$ cat src/rtl/fme_sel_pkg.sv
// Shared helpers for the FME bank-select pipeline: lane width, select decode
// and the legacy 3:1 code map.
package fme_sel_pkg;

    localparam int MAX_SEL_W = 8;

    // Legacy 2-bit code -> bank, two bits per code: 00->0, 01->0, 10->1, 11->2.
    localparam logic [7:0] LEGACY_MAP = 8'b10_01_00_00;

    typedef struct packed {
        logic                 legal;
        logic [MAX_SEL_W-1:0] bank;
    } sel_dec_t;

    function automatic int calc_lw(input int data_width);
        return data_width + 2;
    endfunction

    function automatic sel_dec_t decode_sel(
        input logic [MAX_SEL_W-1:0] sel,
        input logic                 legacy,
        input int                   banks
    );
        sel_dec_t dec;
        dec.legal = 1'b1;
        dec.bank  = sel;
        if (legacy) begin
            dec.bank = {{(MAX_SEL_W-2){1'b0}}, LEGACY_MAP[{sel[1:0], 1'b0} +: 2]};
        end else if (32'(sel) >= 32'(banks)) begin
            dec.legal = 1'b0;
        end
        return dec;
    endfunction

endpackage

$ cat src/rtl/fme_skid_buf.sv
// Two-entry valid/ready skid buffer; ready is a pure register output so the
// upstream never sees a combinational path from m_ready.
module fme_skid_buf #(
    parameter int W = 8
) (
    input  logic         clk,
    input  logic         rst,
    input  logic         s_valid,
    output logic         s_ready,
    input  logic [W-1:0] s_data,
    output logic         m_valid,
    input  logic         m_ready,
    output logic [W-1:0] m_data
);

    logic         main_valid_reg;
    logic         skid_valid_reg;
    logic [W-1:0] main_data_reg;
    logic [W-1:0] skid_data_reg;
    logic         push;
    logic         drain;

    assign push  = s_valid && !skid_valid_reg;
    assign drain = main_valid_reg && m_ready;

    always_ff @(posedge clk or posedge rst) begin
        if (rst) begin
            main_valid_reg <= 1'b0;
            skid_valid_reg <= 1'b0;
            main_data_reg  <= '0;
            skid_data_reg  <= '0;
        end else if (drain) begin
            // A full skid entry means push is blocked, so only one source can refill main.
            if (skid_valid_reg) begin
                main_data_reg  <= skid_data_reg;
                skid_valid_reg <= 1'b0;
            end else if (push) begin
                main_data_reg  <= s_data;
            end else begin
                main_valid_reg <= 1'b0;
            end
        end else if (push) begin
            if (main_valid_reg) begin
                skid_data_reg  <= s_data;
                skid_valid_reg <= 1'b1;
            end else begin
                main_data_reg  <= s_data;
                main_valid_reg <= 1'b1;
            end
        end
    end

    assign s_ready = !skid_valid_reg;
    assign m_valid = main_valid_reg;
    assign m_data  = main_data_reg;

endmodule

$ cat src/rtl/fme_bank_select_pipe.sv
// Registered bank selector for FME candidate rows: decodes sel, forwards the
// chosen bank through a skid stage, flags illegal codes and counts usage.
module fme_bank_select_pipe
    import fme_sel_pkg::*;
#(
    parameter int DATA_WIDTH = 8,
    parameter int LANES      = 16,
    parameter int BANKS      = 3,
    parameter int SEL_W      = 2,
    parameter bit LEGACY_ENC = 1'b1,
    parameter int CNT_W      = 16,
    localparam int LW        = calc_lw(DATA_WIDTH)
) (
    input  logic                        clk,
    input  logic                        rst,
    input  logic                        in_valid,
    output logic                        in_ready,
    input  logic [SEL_W-1:0]            sel,
    input  logic [BANKS*LANES*LW-1:0]   in_data,
    output logic                        out_valid,
    input  logic                        out_ready,
    output logic [LANES*LW-1:0]         out_data,
    output logic [SEL_W-1:0]            out_bank,
    output logic                        err_sel,
    input  logic                        cnt_clr,
    output logic [BANKS*CNT_W-1:0]      bank_cnt
);

    localparam bit LEGACY_ACTIVE = LEGACY_ENC && (BANKS == 3) && (SEL_W == 2);
    localparam int RW            = LANES * LW;
    localparam int PW            = SEL_W + RW;

    sel_dec_t          dec;
    logic [SEL_W-1:0]  dec_bank;
    logic [RW-1:0]     mux_data;
    logic              accept;
    logic              err_sel_reg;
    logic [PW-1:0]     payload;

    always_comb begin
        dec      = decode_sel(MAX_SEL_W'(sel), LEGACY_ACTIVE, BANKS);
        dec_bank = dec.bank[SEL_W-1:0];
        mux_data = '0;
        for (int b = 0; b < BANKS; b++) begin
            if (dec_bank == SEL_W'(b)) begin
                mux_data = in_data[b*RW +: RW];
            end
        end
    end

    assign accept = in_valid && in_ready;

    // Illegal beats still consume the handshake but never enter the buffer.
    fme_skid_buf #(
        .W (PW)
    ) u_skid (
        .clk     (clk),
        .rst     (rst),
        .s_valid (in_valid && dec.legal),
        .s_ready (in_ready),
        .s_data  ({dec_bank, mux_data}),
        .m_valid (out_valid),
        .m_ready (out_ready),
        .m_data  (payload)
    );

    assign out_bank = payload[PW-1 -: SEL_W];
    assign out_data = payload[RW-1:0];

    always_ff @(posedge clk or posedge rst) begin
        if (rst) begin
            err_sel_reg <= 1'b0;
        end else begin
            err_sel_reg <= accept && !dec.legal;
        end
    end

    assign err_sel = err_sel_reg;

    for (genvar gi = 0; gi < BANKS; gi++) begin : g_cnt
        logic [CNT_W-1:0] cnt_reg;
        logic             hit;

        assign hit = out_valid && out_ready && (out_bank == SEL_W'(gi));

        // Clear has priority; counters stick at all-ones instead of wrapping.
        always_ff @(posedge clk or posedge rst) begin
            if (rst) begin
                cnt_reg <= '0;
            end else if (cnt_clr) begin
                cnt_reg <= '0;
            end else if (hit && (cnt_reg != '1)) begin
                cnt_reg <= cnt_reg + 1'b1;
            end
        end

        assign bank_cnt[gi*CNT_W +: CNT_W] = cnt_reg;
    end

endmodule

$ cat config.mk
export PLATFORM = ihp-sg13g2
export DESIGN_NAME = fme_bank_select_pipe
export DESIGN_NICKNAME = d
export VERILOG_FILES = /design/src/rtl/fme_sel_pkg.sv /design/src/rtl/fme_skid_buf.sv /design/src/rtl/fme_bank_select_pipe.sv
export SDC_FILE = /design/constraint.sdc
export NUM_CORES = 1
export LEC_CHECK = 0
export ABC_AREA = 1
export BUFFER_PORTS_ARGS = -buffer_cell sg13g2_buf_2
export CELL_PAD_IN_SITES_DETAIL_PLACEMENT = 1
export CELL_PAD_IN_SITES_GLOBAL_PLACEMENT = 1
export CORE_MARGIN = 20
export CORE_UTILIZATION = 40
export DETAILED_ROUTE_END_ITERATION = 12
export PLACE_DENSITY = 0.91
export SYNTH_ARGS = -nofsm -noshare
export SYNTH_HDL_FRONTEND = slang
export SYNTH_SLANG_ARGS = --single-unit
$ cat constraint.sdc
create_clock -name clk -period 9.8 [get_ports clk]
set_input_delay 1.47 -clock clk [delete_from_list [all_inputs] [get_ports clk]]
set_output_delay 1.47 -clock clk [all_outputs]
set_load 0.02 [all_outputs]
==> out/metrics.csv, run 1 <==
stage;metric;value;unit
synthesis;compound-gate portion of the synthesized area;0.2281;
synthesis;mean area per synthesized cell;17.54;µm²
synthesis;fraction of synthesized area in multiplexers;0.0005701;
routing;Via Count;18847;
synthesis;XOR/XNOR share of the synthesized area;0.004561;
cts;Root Driver;buf_16;
cts;total CTS buffers;56;
die;I/O Pins;700;
routing;Routed WL;109.0;mm
sta;Slew @ Worst Pin;0.4663;ns
sta;Rel. slew slack;0.8140;
pwr;P_leak;2255;nW
worst_setup_path;Crit Path Max Fanout;8;
run;max-cap viol count;0;
synthesis;largest family of logic cells by synthesized area;compound AO/OA/AOI/OAI gates;
die;core area;77750;µm²
grt;total global-route track usage;0.1318;
cts;# hold bufs at CTS;0;
routing;routed vias/inst;6.980;
cts;Post-CTS Resized;0;
placement;GP Congestion;0.6696;
synthesis;Post-Synthesis Cells;1815;
sta;final worst path period share;0.3592;
grt;initial antenna violation count;0;
grt;first-pass GRT wire length;155.9;mm
placement;Area after DPL;39040;µm²
placement;Post-DP HPWL;87.31;mm
grt;vias in the first global route;19043;
die;chip height;322.1;µm
sta;max-fanout violation count;0;
synthesis;Synth warnings;1;
worst_setup_path;max incr delay on CP;0.25;ns
die;# rows;73;
worst_setup_path;CP Launch Type;input pin;
sta;Hold Worst Slack;0.3040;ns
worst_setup_path;Critical Path AT;3.62;ns
routing;Detailed Route Iter0 Violations;1328;
routing;DR pass1 iterations;5;
sta;setup TNS;0;ns
cts;Reg clk slew, reported paths;0.02;ns
layout;Syn-to-layout area delta;30.80;%
cts;CTS tree;built;
worst_setup_path;WS Path Type;input pin to async pin;
routing;DRC viols;0;
cts;Skew-Pair Late Insertion Delay;0.28;ns
worst_setup_path;WP data required;9.90;ns
synthesis;Yosys reg bits;374;
placement;IO buf count;698;
layout;Design Area, Final;41640;µm²
layout;share of cells above drive strength 1;0.2848;
worst_setup_path;most used cell, CP;buf_1;
cts;CTS sink cnt;374;
routing;Final ANT Viol Nets;0;
layout;Final nets;3187;
pwr;PnR Total Power;0.005951;W
die;die footprint;103700;µm²
die;Starting Density;0.4094;
sta;fin. max-slew vios;0;
hold_path;worst min path class;flip-flop to flip-flop;
sta;final hold vios;0;
die;Die X;322.1;µm
grt;total gr overflow;0;
cts;Setup Buffers After CTS;0;
synthesis;Netlist cell types;27;
layout;Antenna diodes;0;
cts;CTS Buffer Depth;3;
worst_setup_path;crit end category;async pin;
sta;Final Setup Violations;0;
pwr;Max VDD drop;0.002184;V
layout;post-layout util;0.5355;
sta;fmax;284.1;MHz
sta;min cycle time layout;3.520;ns
routing;Routed WL per cell;40.37;µm
worst_setup_path;CP Cell Sequence;buf_2 -> inv_1 -> buf_1 -> buf_1 -> buf_1 -> buf_1 -> buf_1 -> buf_1 -> buf_1 -> buf_1 -> buf_1;
grt;largest net degree at the start of global routing;9;
sta;clk_skew;0.008507;ns
synthesis;Syn Nets;2302;
die;tap cells;0;
cts;CTS HTree Levels;3;
worst_setup_path;Critical Path Slowest Stage Cell;buf_1;
status;status;finished clean;
sta;RSZ-0062 raised after global routing;false;
synthesis;sequential share of the synthesized area;0.5757;
synthesis;Mapped Area;31830;µm²
synthesis;simple-gate share of the synthesized area;0.1443;
pwr;PD cells;142.9;nW/µm²
placed cells by master (no fill, tap or decap):
cell type,n
buf_2,698
dfrbpq_1,374
buf_1,288
nor2_1,195
a21oi_1,182
o21ai_1,167
nor2b_1,165
a22oi_1,162
a221oi_1,160
nand2_1,76
buf_16,57
inv_1,50
nand3_1,43
nand4_1,22
nor3_1,14
nand2b_1,9
nor3_2,8
xnor2_1,8
and2_1,7
nand2_2,5
nor4_1,3
xor2_1,2
mux2_1,1
a21o_1,1
or2_1,1
tielo,1
inv_2,1
final cells by class:
class,instances,area [µm²]
Clock inverter,1,7.258
Sequential cell,374,18320
Timing Repair Buffer,986,8422
Inverter,50,272.2
Multi-Input combinational cell,1231,12020
Fill cell,5208,36110
Clock buffer,57,2586
Tie cell,1,7.258
power by group:
part | internal [W] | switching [W] | total [W]
logic | 0.000507 | 0.000932 | 0.00144
registers | 0.00295 | 0.000253 | 0.00320
clock network | 0.000846 | 0.000461 | 0.00131
logic make-up (layout without fill, tap and decap cells):
group,after synthesis,after routing
other,1,1
buffers and inverters,209,1094
flip-flops,374,374
AO/OA/AOI/OAI,672,672
XOR/XNOR,10,10
AND/OR/NAND/NOR,548,548
multiplexers,1,1
cells in the mapped netlist:
master,n,area (µm²)
a21o_1,1,12.70
a21oi_1,182,1651
a221oi_1,160,2322
a22oi_1,162,1757
and2_1,7,63.50
buf_1,148,1074
buf_2,6,54.43
buf_4,4,58.06
buf_8,1,23.59
dfrbpq_1,374,18320
inv_1,50,272.2
mux2_1,1,18.14
nand2_1,76,551.6
nand2_2,5,54.43
nand2b_1,9,81.65
nand3_1,43,390.1
nand4_1,22,239.5
nor2_1,195,1415
nor2b_1,165,1497
nor3_1,14,127.0
nor3_2,8,130.6
nor4_1,3,32.66
o21ai_1,167,1515
or2_1,1,9.072
tielo,1,7.258
xnor2_1,8,116.1
xor2_1,2,29.03
layer usage:
layer   GRT usage  vias to the layer above  routed length, µm
Metal1          -                     8722                  -
Metal3     0.1925                      717              45380
Metal5          0                        -                 58
Metal4   0.005361                        6               5393
Metal2     0.3457                     9402              58170
metrics by stage:
stage          cells  setup WS (ns)
6_report        2700          6.280
5_1_grt         2700          6.179
4_1_cts         2700          6.341
3_5_place_dp    2642          6.022
3_3_place_gp    2642          6.126
2_1_floorplan   1815          1.828
worst max-delay path, delay by kind of cell:
family | cells | cell delay [ns]
buffers and inverters | 11 | 2.16
worst paths after layout:
path                                 startpoint                   endpoint  slack (ns)  depth (start not counted)
setup reg to reg            g_cnt[0].cnt_reg[0]       g_cnt[0].cnt_reg[13]        7.29                         11
min in group asynchronous                   rst          u_skid.m_data[49]        1.46                          2
hold / removal             g_cnt[0].cnt_reg[15]       g_cnt[0].cnt_reg[15]        0.30                          2
max in group clk                         sel[1]  u_skid.skid_data_reg[133]        6.35                         12
hold reg to reg            g_cnt[0].cnt_reg[15]       g_cnt[0].cnt_reg[15]        0.30                          2
setup / recovery                            rst        g_cnt[1].cnt_reg[0]        6.28                         11
(Power assumes the default switching activity.)
==> run 2, diff against run 1 <==
--- a/config.mk
+++ b/config.mk
@@ -10,9 +10,9 @@
 export CELL_PAD_IN_SITES_DETAIL_PLACEMENT = 1
 export CELL_PAD_IN_SITES_GLOBAL_PLACEMENT = 1
 export CORE_MARGIN = 20
-export CORE_UTILIZATION = 40
+export CORE_UTILIZATION = 36
 export DETAILED_ROUTE_END_ITERATION = 12
-export PLACE_DENSITY = 0.91
+export PLACE_DENSITY = 0.87
 export SYNTH_ARGS = -nofsm -noshare
 export SYNTH_HDL_FRONTEND = slang
 export SYNTH_SLANG_ARGS = --single-unit
==> constraint.sdc (replaced) <==
create_clock -name clk -period 2.9 [get_ports clk]
set_input_delay 0.435 -clock clk [delete_from_list [all_inputs] [get_ports clk]]
set_output_delay 0.435 -clock clk [all_outputs]
set_load 0.02 [all_outputs]
==> out/metrics.csv, run 2 (synthesis results as in run 1) <==
stage;metric;value;unit
die;I/O Pins;700;
sta;final hold vios;0;
die;chip height;337.4;µm
cts;CTS Buffer Depth;3;
die;# rows;77;
layout;share of cells above drive strength 1;0.2925;
placement;IO buf count;698;
routing;Via Count;18511;
routing;Final ANT Viol Nets;0;
sta;Slew @ Worst Pin;0.6364;ns
pwr;PD cells;479.7;nW/µm²
worst_setup_path;crit end category;flip-flop;
pwr;PnR Total Power;0.02011;W
cts;CTS sink cnt;374;
sta;fin. max-slew vios;0;
routing;Routed WL per cell;40.81;µm
worst_setup_path;CP Launch Type;flip-flop;
sta;fmax;420.9;MHz
placement;Post-DP HPWL;91.13;mm
cts;Reg clk slew, reported paths;0.02;ns
sta;setup TNS;0;ns
routing;Routed WL;111.1;mm
cts;# hold bufs at CTS;0;
placement;GP Congestion;0.6672;
grt;total gr overflow;0;
worst_setup_path;Crit Path Max Fanout;8;
worst_setup_path;Critical Path Slowest Stage Cell;nand3_1;
sta;min cycle time layout;2.376;ns
status;status;finished clean;
routing;DR pass1 iterations;4;
placement;Post-Place Setup Slack;0.5993;ns
cts;total CTS buffers;56;
grt;largest net degree at the start of global routing;9;
sta;RSZ-0062 raised after global routing;false;
die;Starting Density;0.3681;
layout;commonest non-fill, non-tap cell in the layout;buf_2;
cts;Root Driver;buf_16;
cts;Post-CTS Resized;0;
worst_setup_path;CP Cell Sequence;nand2_2 -> nor3_1 -> nand4_1 -> nor3_2 -> nand4_1 -> nor3_2 -> nand3_1 -> nand2_2 -> buf_1 -> nand2_1 -> nand2_1 -> nand2_1;
layout;Syn-to-layout area delta;31.69;%
sta;Final Worst Setup Slack;0.5240;ns
run;max-cap viol count;0;
worst_setup_path;Reg-to-Reg End;g_cnt[1].cnt_reg[2];
worst_setup_path;r2r setup slk;0.52;ns
worst_setup_path;FF-to-FF path depth;12;
layout;Antenna diodes;0;
worst_setup_path;WP data required;3.06;ns
worst_setup_path;RR Startpoint;g_cnt[1].cnt_reg[0];
routing;DRC viols;0;
layout;Final nets;3208;
hold_path;worst min path class;flip-flop to flip-flop;
grt;initial antenna violation count;0;
layout;commonest non-fill, non-tap cells in the layout;buf_2 (718), dfrbpq_1 (374), buf_1 (283);
grt;first-pass GRT wire length;158.2;mm
worst_setup_path;WS Path Type;flip-flop to flip-flop;
die;die footprint;113800;µm²
routing;routed vias/inst;6.803;
sta;clk_skew;0.004828;ns
die;core area;86480;µm²
cts;Skew-Pair Late Insertion Delay;0.28;ns
cts;Setup Buffers After CTS;0;
die;Die X;337.4;µm
pwr;Max VDD drop;0.01050;V
routing;Detailed Route Iter0 Violations;1272;
hold_path;Hold Path Origin;g_cnt[1].cnt_reg[15];
sta;Rel. slew slack;0.7462;
worst_setup_path;max incr delay on CP;0.31;ns
worst_setup_path;most used cell, CP;nand2_1;
sta;max-fanout violation count;0;
die;tap cells;0;
worst_setup_path;Critical Path AT;2.54;ns
hold_path;Hold Crit Depth;2;
grt;total global-route track usage;0.1223;
sta;Final Setup Violations;0;
grt;vias in the first global route;18991;
layout;post-layout util;0.4847;
pwr;P_leak;2795;nW
sta;final worst path period share;0.8193;
hold_path;Worst Hold Path EP;g_cnt[1].cnt_reg[15];
cts;CTS HTree Levels;3;
cts;CTS tree;built;
==> run 2: final cells by class <==
cell class,count,area (µm²)
sequential,374,18320
inverter,50,277.6
tie,1,7.258
timing repair buffer,1007,8700
fill,5890,44560
clock buffer,57,2586
clock inverter,1,7.258
multi-input combinational,1231,12020
==> run 2: layer usage <==
layer | global-route usage | share of wire | routed length (µm)
Metal2 | 0.3103 | 0.53 | 59120
Metal3 | 0.1885 | 0.43 | 48270
Metal4 | 0.002614 | 0.033 | 3668
Metal5 | 0 | 0 | 0
==> run 2: metrics by stage <==
stage / hold WS, ns / area (µm²) / std cells
final: 0.3011 / 41920 / 2721
after global routing: 0.3102 / 41920 / 2721
after CTS: 0.2999 / 41920 / 2721
after detailed placement: 0.2930 / 39330 / 2663
after global placement: 0.2856 / 39330 / 2663
after floorplan: 0.2687 / 31840 / 1815
==> run 2: critical path, delay by kind of cell (launching register included) <==
| kind | cells | cell delay (ns) |
|---|---|---|
| buffers and inverters | 1 | 0.19 |
| AND/OR/NAND/NOR | 11 | 1.83 |
| flip-flops | 1 | 0.22 |
==> run 2: power by group <==
part | total, W | switching, W | internal (W)
clock | 0.00441 | 0.00154 | 0.00286
combinational | 0.00490 | 0.00314 | 0.00176
sequential | 0.0108 | 0.000841 | 0.00997
total | 0.0201 | 0.00552 | 0.0146
==> run 2: worst max path at each step <==
| stage | end | startpoint | slack, ns | cells past startpoint |
|---|---|---|---|---|
| 2_1_floorplan | g_cnt[0].cnt_reg[0] | rst | 0.64 | 1 |
| 3_3_place_gp | u_skid.skid_data_reg[91] | out_ready | 0.69 | 10 |
| 3_5_place_dp | g_cnt[1].cnt_reg[14] | g_cnt[1].cnt_reg[2] | 0.60 | 12 |
| 4_1_cts | g_cnt[1].cnt_reg[2] | g_cnt[1].cnt_reg[0] | 0.59 | 12 |
| 5_1_grt | g_cnt[1].cnt_reg[2] | g_cnt[1].cnt_reg[0] | 0.28 | 12 |
| 6_report | g_cnt[1].cnt_reg[2] | g_cnt[1].cnt_reg[0] | 0.52 | 12 |
==> run 3, diff against run 2 <==
--- a/config.mk
+++ b/config.mk
@@ -10,9 +10,9 @@
 export CELL_PAD_IN_SITES_DETAIL_PLACEMENT = 1
 export CELL_PAD_IN_SITES_GLOBAL_PLACEMENT = 1
 export CORE_MARGIN = 20
-export CORE_UTILIZATION = 36
+export CORE_UTILIZATION = 40
 export DETAILED_ROUTE_END_ITERATION = 12
-export PLACE_DENSITY = 0.87
+export PLACE_DENSITY = 0.91
 export SYNTH_ARGS = -nofsm -noshare
 export SYNTH_HDL_FRONTEND = slang
 export SYNTH_SLANG_ARGS = --single-unit
==> constraint.sdc (replaced) <==
create_clock -name clk -period 2.3 [get_ports clk]
set_input_delay 0.345 -clock clk [delete_from_list [all_inputs] [get_ports clk]]
set_output_delay 0.345 -clock clk [all_outputs]
set_load 0.02 [all_outputs]
==> out/metrics.csv, run 3 (synthesis results as in run 1) <==
stage;metric;value;unit
layout;Syn-to-layout area delta;32.81;%
cts;total CTS buffers;56;
routing;routed vias/inst;6.867;
grt;first-pass GRT wire length;156.3;mm
worst_setup_path;WP data required;2.45;ns
routing;Final ANT Viol Nets;0;
routing;DRC viols;0;
die;Starting Density;0.4094;
die;die footprint;103700;µm²
worst_setup_path;Crit Path Max Fanout;6;
placement;GP Congestion;0.6293;
worst_setup_path;kind of cell adding the most delay to the critical path;simple AND/OR/NAND/NOR gates;
cts;# hold bufs at CTS;0;
pwr;PD cells;601.2;nW/µm²
layout;share of cells above drive strength 1;0.2978;
sta;setup TNS;0;ns
cts;CTS Buffer Depth;3;
layout;post-route non-filler standard cell count;2747;
grt;largest net degree at the start of global routing;9;
die;chip height;322.1;µm
placement;IO buf count;698;
layout;post-layout util;0.5437;
worst_setup_path;CP Cell Sequence;nand2_1 -> nor3_2 -> nand4_1 -> nor3_2 -> nand4_1 -> buf_2 -> nor3_2 -> nand3_1 -> nand2_1 -> buf_1 -> nand3_1 -> nand2_1;
routing;Detailed Route Iter0 Violations;1207;
worst_setup_path;Critical Path AT;2.29;ns
layout;multi-input logic area;12020;µm²
sta;fmax;468.6;MHz
sta;max-fanout violation count;0;
sta;fin. max-slew vios;0;
cts;Reg clk slew, reported paths;0.02;ns
sta;min cycle time layout;2.134;ns
worst_setup_path;CP Launch Type;flip-flop;
placement;Post-DP HPWL;88.05;mm
run;max-cap viol count;0;
sta;clk_skew;0.006105;ns
layout;commonest non-fill, non-tap cell in the layout;buf_2;
layout;Register Area;18320;µm²
routing;Via Count;18864;
status;status;finished clean;
sta;Rel. slew slack;0.8014;
cts;Skew-Pair Late Insertion Delay;0.28;ns
die;# rows;73;
die;core area;77750;µm²
sta;Final Setup Violations;0;
layout;Final nets;3234;
layout;Antenna diodes;0;
grt;vias in the first global route;18991;
placement;Post-Place Setup Slack;0.1162;ns
cts;Root Driver;buf_16;
pwr;Clk pwr share;0.218;
worst_setup_path;crit end category;flip-flop;
routing;Routed WL per cell;39.58;µm
worst_setup_path;WS Path Type;flip-flop to flip-flop;
pwr;Max VDD drop;0.01420;V
layout;commonest non-fill, non-tap cells in the layout;buf_2 (725), dfrbpq_1 (374), buf_1 (287);
worst_setup_path;Critical Path Slowest Stage Cell;dfrbpq_1;
grt;total global-route track usage;0.1318;
die;I/O Pins;700;
die;Die X;322.1;µm
worst_setup_path;RR Startpoint;g_cnt[2].cnt_reg[1];
routing;DR pass1 iterations;5;
pwr;Flop pwr share;0.536;
die;tap cells;0;
layout;FILL cells;5243;
sta;final hold vios;0;
sta;final worst path period share;0.9277;
pwr;switching power;0.006946;W
pwr;sw frac;0.2733;
worst_setup_path;critical path buffer and inverter count;2;
sta;Final Worst Setup Slack;0.1662;ns
pwr;Comb pwr share;0.247;
cts;CTS sink cnt;374;
pwr;internal power;0.01847;W
pwr;P_leak;2212;nW
grt;total gr overflow;0;
routing;Routed WL;108.7;mm
hold_path;worst min path class;input pin to flip-flop;
sta;Slew @ Worst Pin;0.4980;ns
worst_setup_path;max incr delay on CP;0.25;ns
hold_path;Hold Path Origin;cnt_clr;
worst_setup_path;worst setup path startpoint;g_cnt[2].cnt_reg[1];
placement;Inst Count DP;2681;
cts;CTS HTree Levels;3;
cts;CTS tree;built;
grt;initial antenna violation count;0;
[run 3: routing by layer]
metal	up-vias	wire length [µm]	GRT usage
Metal1	8835	-	-
Metal2	9412	58670	0.3455
Metal3	615	44740	0.1911
Metal4	2	5305	0.007382
Metal5	-	12	0
[run 3: timing repair]
item                       4_1_cts  5_1_grt
setup endpoints to repair        0       23
gates resized for setup          0        0
setup buffers                    0        8
[run 3: worst paths after layout]
path / slack [ns] / cells past startpoint / end
setup / recovery: 0.17 / 12 / g_cnt[2].cnt_reg[8]
hold / removal: 0.26 / 2 / g_cnt[2].cnt_reg[15]
setup reg to reg: 0.17 / 12 / g_cnt[2].cnt_reg[8]
hold reg to reg: 0.30 / 2 / g_cnt[1].cnt_reg[3]
max in group asynchronous: 1.18 / 6 / u_skid.skid_data_reg[16]
min in group asynchronous: 0.31 / 2 / u_skid.m_data[39]
[run 3: per-stage QoR]
stage	total power, W	hold WS [ns]	cell area [µm²]
floorplan	0.01658	0.2687	31840
global placement	0.01929	0.2915	39610
detailed placement	0.01974	0.2948	39610
CTS	0.02539	0.1963	42200
global route	0.02635	0.2090	42280
finish	0.02542	0.2554	42280
[run 3: power groups by stage]
stage | combinational, W | clock (W) | sequential (W)
finish | 0.00627 | 0.00553 | 0.0136
global route | 0.00679 | 0.00577 | 0.0138
CTS | 0.00624 | 0.00555 | 0.0136
detailed placement | 0.00613 | 0 | 0.0136
global placement | 0.00580 | 0 | 0.0135
floorplan | 0.00247 | 0 | 0.0141
[run 3: final cells by class]
type	instances	area share
Sequential cell	374	0.4334
Multi-Input combinational cell	1231	0.2843
Timing Repair Buffer	1033	0.2142
Clock buffer	57	0.06116
Inverter	50	0.006567
Clock inverter	1	0.0001717
Tie cell	1	0.0001717
